[src/rtl/kmc_npr_pkg.sv]
// rtl/kmc_npr_pkg.sv - shared constants and types for the KMC11 NPR sequencer
// Contents: NPRC bit indices, FSM state enum, default ack timeout.
package kmc_npr_pkg;

    // NPRC control register bit map
    localparam int NPRC_NRQ   = 0;  // go / busy
    localparam int NPRC_BYTE  = 1;  // byte transfer
    localparam int NPRC_IA_LO = 2;  // NPR in address bits 17:16
    localparam int NPRC_IA_HI = 3;
    localparam int NPRC_OUT   = 4;  // 1 = write to bus
    localparam int NPRC_OA_LO = 5;  // NPR out address bits 17:16
    localparam int NPRC_OA_HI = 6;
    localparam int NPRC_NXM   = 7;  // non-existent memory (ack timeout)

    // Bus cycles to wait for busACK before flagging NXM
    localparam int NPR_TIMEOUT = 63;

    typedef enum logic [1:0] {
        IDLE = 2'd0,
        REQ  = 2'd1,
        DONE = 2'd2
    } npr_state_e;

endpackage

[src/rtl/kmc_npr_ctrl_if.sv]
// rtl/kmc_npr_ctrl_if.sv - device bus handshake between NPR sequencer and KS10 bus interface
// master: busREQ/busWR/busBYTE/busADDR/busDATAO out, busACK/busDATAI in (the sequencer)
// slave : the bus side, mirror image
interface kmc_npr_ctrl_if;
    logic        busREQ;
    logic        busWR;
    logic        busBYTE;
    logic [17:0] busADDR;
    logic [15:0] busDATAO;
    logic        busACK;
    logic [15:0] busDATAI;

    modport master (
        output busREQ, busWR, busBYTE, busADDR, busDATAO,
        input  busACK, busDATAI
    );

    modport slave (
        input  busREQ, busWR, busBYTE, busADDR, busDATAO,
        output busACK, busDATAI
    );
endinterface

[src/rtl/kmc_npr_timer.sv]
// rtl/kmc_npr_timer.sv - 6-bit clear/enable counter with terminal-count flag
// Ports: clk, rst_n (async low), clr_i (sync clear, wins over en_i), en_i (count),
//        tc_o (high while the count is one short of LIMIT, i.e. the next enabled
//        cycle would reach LIMIT)
module kmc_npr_timer #(
    parameter int LIMIT = 63
) (
    input  logic clk,
    input  logic rst_n,
    input  logic clr_i,
    input  logic en_i,
    output logic tc_o
);

    logic [5:0] cnt_q, cnt_d;

    always_comb begin
        cnt_d = cnt_q;
        if (clr_i)
            cnt_d = 6'd0;
        else if (en_i)
            cnt_d = cnt_q + 6'd1;
    end

    always_ff @(posedge clk or negedge rst_n) begin
        if (!rst_n)
            cnt_q <= 6'd0;
        else
            cnt_q <= cnt_d;
    end

    assign tc_o = (cnt_q == 6'(LIMIT - 1));

endmodule

[src/rtl/kmc_npr_ctrl.sv]
// rtl/kmc_npr_ctrl.sv - KMC11 NPR (DMA) sequencer: NPRC/NPRIA/NPROA/NPRID registers and bus FSM
// Ports: clk, rst_n (async low), kmcINIT (sync clear), kmcALU + write strobes
//        nprcWR/npriaLWR/npriaHWR/nproaLWR/nproaHWR, kmcNPROD (write data),
//        bus (kmc_npr_ctrl_if.master), kmcNPRC/kmcNPRIA/kmcNPROA/kmcNPRID register
//        views, kmcBUSY.
// Option: define KMC_NPR_AUTOINC_EN to step the active address after each transfer.
module kmc_npr_ctrl
    import kmc_npr_pkg::*;
#(
    parameter int TIMEOUT = NPR_TIMEOUT
) (
    input  logic                  clk,
    input  logic                  rst_n,
    input  logic                  kmcINIT,
    input  logic [7:0]            kmcALU,
    input  logic                  nprcWR,
    input  logic                  npriaLWR,
    input  logic                  npriaHWR,
    input  logic                  nproaLWR,
    input  logic                  nproaHWR,
    input  logic [15:0]           kmcNPROD,
    kmc_npr_ctrl_if.master        bus,
    output logic [7:0]            kmcNPRC,
    output logic [15:0]           kmcNPRIA,
    output logic [15:0]           kmcNPROA,
    output logic [15:0]           kmcNPRID,
    output logic                  kmcBUSY
);

    npr_state_e  state_q, state_d;
    logic [7:0]  nprc_q, nprc_d;
    logic [15:0] npria_q, npria_d;
    logic [15:0] nproa_q, nproa_d;
    logic [15:0] nprid_q, nprid_d;
    logic        tmr_tc;

    // Counter is held clear outside REQ so every request starts from zero
    kmc_npr_timer #(.LIMIT(TIMEOUT)) u_timer (
        .clk   (clk),
        .rst_n (rst_n),
        .clr_i (kmcINIT || (state_q != REQ)),
        .en_i  (state_q == REQ),
        .tc_o  (tmr_tc)
    );

    // FSM state register
    always_ff @(posedge clk or negedge rst_n) begin
        if (!rst_n)
            state_q <= IDLE;
        else if (kmcINIT)
            state_q <= IDLE;
        else
            state_q <= state_d;
    end

    // FSM next state; ack beats a timeout on the same cycle
    always_comb begin
        state_d = state_q;
        case (state_q)
            IDLE:    if (nprcWR && kmcALU[NPRC_NRQ]) state_d = REQ;
            REQ:     if (bus.busACK)                 state_d = DONE;
                     else if (tmr_tc)                state_d = IDLE;
            DONE:    state_d = IDLE;
            default: state_d = IDLE;
        endcase
    end

    // FSM outputs
    always_comb begin
        bus.busREQ  = 1'b0;
        bus.busWR   = 1'b0;
        bus.busBYTE = 1'b0;
        bus.busADDR = 18'd0;
        if (state_q == REQ) begin
            bus.busREQ  = 1'b1;
            bus.busWR   = nprc_q[NPRC_OUT];
            bus.busBYTE = nprc_q[NPRC_BYTE] & nprc_q[NPRC_OUT];
            bus.busADDR = nprc_q[NPRC_OUT] ? {nprc_q[NPRC_OA_HI:NPRC_OA_LO], nproa_q}
                                           : {nprc_q[NPRC_IA_HI:NPRC_IA_LO], npria_q};
        end
    end

    assign bus.busDATAO = kmcNPROD;
    assign kmcBUSY      = (state_q != IDLE);

`ifdef KMC_NPR_AUTOINC_EN
    logic [16:0] step;
    logic [16:0] ia_sum, oa_sum;
    assign step   = nprc_q[NPRC_BYTE] ? 17'd1 : 17'd2;
    assign ia_sum = {1'b0, npria_q} + step;
    assign oa_sum = {1'b0, nproa_q} + step;
`endif

    // Register file next state; microcode writes only land while idle
    always_comb begin
        nprc_d  = nprc_q;
        npria_d = npria_q;
        nproa_d = nproa_q;
        nprid_d = nprid_q;
        case (state_q)
            IDLE: begin
                if (nprcWR)   nprc_d        = kmcALU;
                if (npriaLWR) npria_d[7:0]  = kmcALU;
                if (npriaHWR) npria_d[15:8] = kmcALU;
                if (nproaLWR) nproa_d[7:0]  = kmcALU;
                if (nproaHWR) nproa_d[15:8] = kmcALU;
            end
            REQ: begin
                if (bus.busACK) begin
                    if (!nprc_q[NPRC_OUT]) nprid_d = bus.busDATAI;
                end else if (tmr_tc) begin
                    nprc_d[NPRC_NXM] = 1'b1;
                    nprc_d[NPRC_NRQ] = 1'b0;
                end
            end
            DONE: begin
                nprc_d[NPRC_NRQ] = 1'b0;
                nprc_d[NPRC_NXM] = 1'b0;
`ifdef KMC_NPR_AUTOINC_EN
                // Carry out of the 16-bit address bumps the 2-bit extension field
                if (nprc_q[NPRC_OUT]) begin
                    nproa_d = oa_sum[15:0];
                    if (oa_sum[16])
                        nprc_d[NPRC_OA_HI:NPRC_OA_LO] = nprc_q[NPRC_OA_HI:NPRC_OA_LO] + 2'd1;
                end else begin
                    npria_d = ia_sum[15:0];
                    if (ia_sum[16])
                        nprc_d[NPRC_IA_HI:NPRC_IA_LO] = nprc_q[NPRC_IA_HI:NPRC_IA_LO] + 2'd1;
                end
`else
                // Addresses change only by microcode writes
`endif
            end
            default: ;
        endcase
    end

    always_ff @(posedge clk or negedge rst_n) begin
        if (!rst_n) begin
            nprc_q  <= 8'd0;
            npria_q <= 16'd0;
            nproa_q <= 16'd0;
            nprid_q <= 16'd0;
        end else if (kmcINIT) begin
            nprc_q  <= 8'd0;
            npria_q <= 16'd0;
            nproa_q <= 16'd0;
            nprid_q <= 16'd0;
        end else begin
            nprc_q  <= nprc_d;
            npria_q <= npria_d;
            nproa_q <= nproa_d;
            nprid_q <= nprid_d;
        end
    end

    assign kmcNPRC  = nprc_q;
    assign kmcNPRIA = npria_q;
    assign kmcNPROA = nproa_q;
    assign kmcNPRID = nprid_q;

endmodule

[src/flat_wrapper.sv]
// flat-port wrapper written by rule: the top's interface ports become plain ports
module kmc_npr_ctrl_flat import kmc_npr_pkg::*;
#(
    parameter int TIMEOUT = NPR_TIMEOUT
)
  (clk, rst_n, kmcINIT, kmcALU, nprcWR, npriaLWR, npriaHWR, nproaLWR, nproaHWR, kmcNPROD, kmcNPRC, kmcNPRIA, kmcNPROA, kmcNPRID, kmcBUSY, bus_busREQ, bus_busWR, bus_busBYTE, bus_busADDR, bus_busDATAO, bus_busACK, bus_busDATAI);
  kmc_npr_ctrl_if bus_i ();
  input  logic clk;
  input  logic rst_n;
  input  logic kmcINIT;
  input  logic [7:0] kmcALU;
  input  logic nprcWR;
  input  logic npriaLWR;
  input  logic npriaHWR;
  input  logic nproaLWR;
  input  logic nproaHWR;
  input  logic [15:0] kmcNPROD;
  output logic [7:0] kmcNPRC;
  output logic [15:0] kmcNPRIA;
  output logic [15:0] kmcNPROA;
  output logic [15:0] kmcNPRID;
  output logic kmcBUSY;
  output wire logic [$bits(bus_i.busREQ)-1:0] bus_busREQ;
  output wire logic [$bits(bus_i.busWR)-1:0] bus_busWR;
  output wire logic [$bits(bus_i.busBYTE)-1:0] bus_busBYTE;
  output wire logic [$bits(bus_i.busADDR)-1:0] bus_busADDR;
  output wire logic [$bits(bus_i.busDATAO)-1:0] bus_busDATAO;
  input wire logic [$bits(bus_i.busACK)-1:0] bus_busACK;
  input wire logic [$bits(bus_i.busDATAI)-1:0] bus_busDATAI;
  assign bus_busREQ = bus_i.busREQ;
  assign bus_busWR = bus_i.busWR;
  assign bus_busBYTE = bus_i.busBYTE;
  assign bus_busADDR = bus_i.busADDR;
  assign bus_busDATAO = bus_i.busDATAO;
  assign bus_i.busACK = bus_busACK;
  assign bus_i.busDATAI = bus_busDATAI;
  kmc_npr_ctrl #(.TIMEOUT(TIMEOUT)) u_core (.clk(clk), .rst_n(rst_n), .kmcINIT(kmcINIT), .kmcALU(kmcALU), .nprcWR(nprcWR), .npriaLWR(npriaLWR), .npriaHWR(npriaHWR), .nproaLWR(nproaLWR), .nproaHWR(nproaHWR), .kmcNPROD(kmcNPROD), .bus(bus_i), .kmcNPRC(kmcNPRC), .kmcNPRIA(kmcNPRIA), .kmcNPROA(kmcNPROA), .kmcNPRID(kmcNPRID), .kmcBUSY(kmcBUSY));
endmodule
[config.mk]
export PLATFORM = ihp-sg13g2
export DESIGN_NAME = kmc_npr_ctrl_flat
export DESIGN_NICKNAME = d
export VERILOG_FILES = /design/src/rtl/kmc_npr_pkg.sv /design/src/rtl/kmc_npr_ctrl_if.sv /design/src/rtl/kmc_npr_timer.sv /design/src/rtl/kmc_npr_ctrl.sv /design/src/flat_wrapper.sv
export SDC_FILE = /design/constraint.sdc
export NUM_CORES = 1
export LEC_CHECK = 0
export BUFFER_PORTS_ARGS = -buffer_cell sg13g2_buf_2
export CAP_MARGIN = 5
export CORE_ASPECT_RATIO = 0.7
export CORE_MARGIN = 22
export CORE_UTILIZATION = 50
export DETAILED_ROUTE_END_ITERATION = 10
export GPL_TIMING_DRIVEN = 0
export PLACE_DENSITY = 0.86
export SETUP_SLACK_MARGIN = 0.2
export SYNTH_ARGS = -nofsm -noshare
export SYNTH_HDL_FRONTEND = slang
export SYNTH_SLANG_ARGS = --single-unit
[constraint.sdc]
create_clock -name clk -period 1.1 [get_ports clk]
set_input_delay 0.22 -clock clk [delete_from_list [all_inputs] [get_ports clk]]
set_output_delay 0.22 -clock clk [all_outputs]
set_load 0.02 [all_outputs]
==> flow_metrics.env <==
export IMPL_critPathMaxFanout=8
export IMPL_max_cap_violations=0
export IMPL_ioPinCount=143
export IMPL_drive_above_1_share=0.499
export IMPL_detail_route_wl_per_cell_um=48.5
export IMPL_fillers=152
export IMPL_placementRows=23
export IMPL_grt_pass1_vias=4092
export IMPL_grt_pass1_wl_mm=33.5
export IMPL_p_per_area_mw_per_mm2=632
export IMPL_ir_drop_v=0.00777
export IMPL_synth_comb_area_leader="compound AO/OA/AOI/OAI gates"
export IMPL_wl_metal3_mm=11.6
export IMPL_synthMuxAreaShare=0
export IMPL_fin_skew_ns=0.00882
export IMPL_portBuffers=120
export IMPL_cts_tree="done"
export IMPL_initialDrtViolationCount=632
export IMPL_areaGrowthSynthToFinish_pct=80.9
export IMPL_dp_hpwl_mm=14.4
export IMPL_post_place_ws_ns=-0.308
export IMPL_syn_nets=426
export IMPL_period_share=1.32
export IMPL_yosysWarnings=1
export IMPL_finalWorstSetupSlack_ns=-0.355
export IMPL_dieArea_mm2=0.0235
export IMPL_cp_end_kind="output pin"
export IMPL_syn_inst=377
export IMPL_path_class="reg2out"
export IMPL_diodes=0
export IMPL_timing_hold_violations_final=0
export IMPL_start_kind="flip-flop"
export IMPL_cp_arrival_ns=1.23
export IMPL_wl_metal2_mm=12.0
export IMPL_grt_antenna_before_repair=0
export IMPL_place_gp_congestion=0.597
export IMPL_violations="max-fanout violations, negative setup slack"
export IMPL_h_tree_depth=4
export IMPL_start_util=0.524
export IMPL_synth_most_common_cell="dfrbpq_1"
export IMPL_final_core_util=0.948
export IMPL_fmax_mhz=687
export IMPL_nNetsFinal=651
export IMPL_drc_errors=0
export IMPL_cp_required_ns=0.88
export IMPL_period_minus_slack_ns=1.45
export IMPL_grt_overflow_total=0
export IMPL_drt_pass1_iterations=5
export IMPL_viasPerCell=7.81
export IMPL_tapCellCount=0
export IMPL_wl_mm=29.8
export IMPL_cts_buffer_depth=2
export IMPL_status="finished, violations left"
export IMPL_synth_xor_area_frac=0.00738
export IMPL_grt_max_degree=17
export IMPL_grtUsageTotal=0.132
export IMPL_clock_latency_ns=0.34
export IMPL_synth_ff_type="dfrbpq_1"
export IMPL_cts_root_buf="buf_4"
export IMPL_avgSynthCellArea_um2=15.7
export IMPL_clock_sinks=64
export IMPL_core_area_mm2=0.0113
export IMPL_vias=4803
export IMPL_ys_types=26
export IMPL_synth_seq_area_share=0.531
export IMPL_synth_area_mm2=0.00590
export IMPL_finalPower_mw=6.75
export IMPL_synth_compound_area_frac=0.188
export IMPL_yosys_area_share_simple=0.179
export IMPL_yosysTopAreaCell="dfrbpq_1"
export IMPL_die_h_um=135
export IMPL_tns_ns=-13.72
export IMPL_clk_pin_slew_ns=0.04
export IMPL_setup_viol=65
export IMPL_ys_seq_elements=64
export IMPL_drv_fanout=1
export IMPL_drv_slew=0
export IMPL_worstMarginPinSlew_ns=0.274
export IMPL_dr_wl_metal4_mm=5.28
export IMPL_relSlewSlack=0.891
export IMPL_synth_top_area_frac=0.531
export IMPL_synthTopCellsByCount="dfrbpq_1, a21oi_1, o21ai_1, nand3_1, buf_1"
export IMPL_hp_class="in2reg"
export IMPL_cts_buffers=17
export IMPL_drtAntennaViolNets=0
export IMPL_chipWidth_um=174
export IMPL_p_leak_nw=217
export IMPL_topRoutingLayerUsed="Metal5"
export IMPL_rsz0062_at_grt="yes"
export IMPL_ys_top_cells_by_area="dfrbpq_1, a21oi_1, o21ai_1, nand3_1, buf_1"
per-stage QoR:
step	instance area, µm²	std cells	hold slack [ns]
detailed placement	7400	536	0.289
finish	10700	615	0.0720
floorplan	6030	377	0.284
global route	10700	615	0.0530
global placement	7120	497	0.286
CTS	9340	595	0.0439
path summary, 6_finish.rpt:
| check | from | to | slack (ns) | depth (start not counted) |
|---|---|---|---|---|
| max | u_core.kmcNPRC[4] | bus_busADDR[15] | -0.35 | 7 |
| min | bus_busDATAI[8] | u_core.kmcNPRID[8] | 0.07 | 3 |
| max reg2reg | u_core.state_q[1] | u_core.kmcNPROA[3] | -0.27 | 12 |
| min reg2reg | u_core.kmcNPRID[4] | u_core.kmcNPRID[4] | 0.34 | 2 |
| max in group asynchronous | rst_n | u_core.kmcNPRID[12] | 0.23 | 4 |
| min in group asynchronous | rst_n | u_core.kmcNPRID[3] | 0.23 | 2 |
critical path, cell delays in order, from the launching register on:
cell and delay (ns):
dfrbpq_2 0.21, buf_8 0.08, buf_16 0.07, buf_2 0.10, buf_8 0.10, nand2_1 0.10
a21oi_2 0.10, buf_2 0.12
per-layer routing:
metal,GRT usage,vias to the layer above
Metal1,-,1802
Metal2,0.328,2249
Metal3,0.197,654
Metal4,0.0245,98
Metal5,0.00119,-
registers in the layout (all words and copies together) (netlist names):
register	cells
u_core.kmcNPRIA	16
u_core.kmcNPRID	16
u_core.kmcNPROA	16
u_core.kmcNPRC	8
u_core.u_timer.cnt_q	6
u_core.state_q	2
logic make-up (layout without fill, tap and decap cells):
logic type / after synthesis / in the layout
flops: 64 / 64
buf+inv: 74 / 312
xor+xnor: 3 / 3
simple gates: 115 / 115
compound gates: 121 / 121
cells in the final DEF, fill, tap and decap left out:
master	synthesis	layout
nand2b_1	22	19
buf_16	0	26
and4_1	1	1
nand4_1	18	18
inv_1	27	25
or2_1	1	1
buf_2	9	73
nand2b_2	0	3
nand3_1	40	40
buf_8	2	101
or3_1	1	1
a21oi_2	0	27
dfrbpq_1	64	12
inv_2	0	2
dfrbpq_2	0	52
a21o_1	2	2
nand2_1	21	10
nor2b_1	1	1
xnor2_1	1	1
buf_1	33	81
nand2_2	0	11
or4_1	1	1
a221oi_1	1	1
and3_1	1	1
nor2b_2	1	1
a21oi_1	61	34
and2_2	0	2
xor2_1	2	2
buf_4	3	4
nor2_2	1	5
o21ai_1	57	57
area by class of cell:
class | instances | area (µm²) | share of cell area
flip-flops and latches | 64 | 3230 | 0.302
multi-input cells | 239 | 2430 | 0.227
plain buffers | 47 | 775 | 0.0725
clock buffers | 32 | 501 | 0.0469
repair buffers | 206 | 3590 | 0.337
inverters | 27 | 151 | 0.0141
where the power goes:
| group | switching [mW] | internal [mW] | total [mW] |
|---|---|---|---|
| registers | 0.0999 | 3.30 | 3.40 |
| clock network | 0.836 | 1.25 | 2.09 |
| logic | 0.590 | 0.665 | 1.26 |
what timing repair did:
action,4_1_cts,5_1_grt
pin swaps,26,32
setup buffers,27,20
hold buffers,0,0
gates resized for setup,152,132
setup endpoints to repair,99,139
Power figures use the tool's default switching activity.
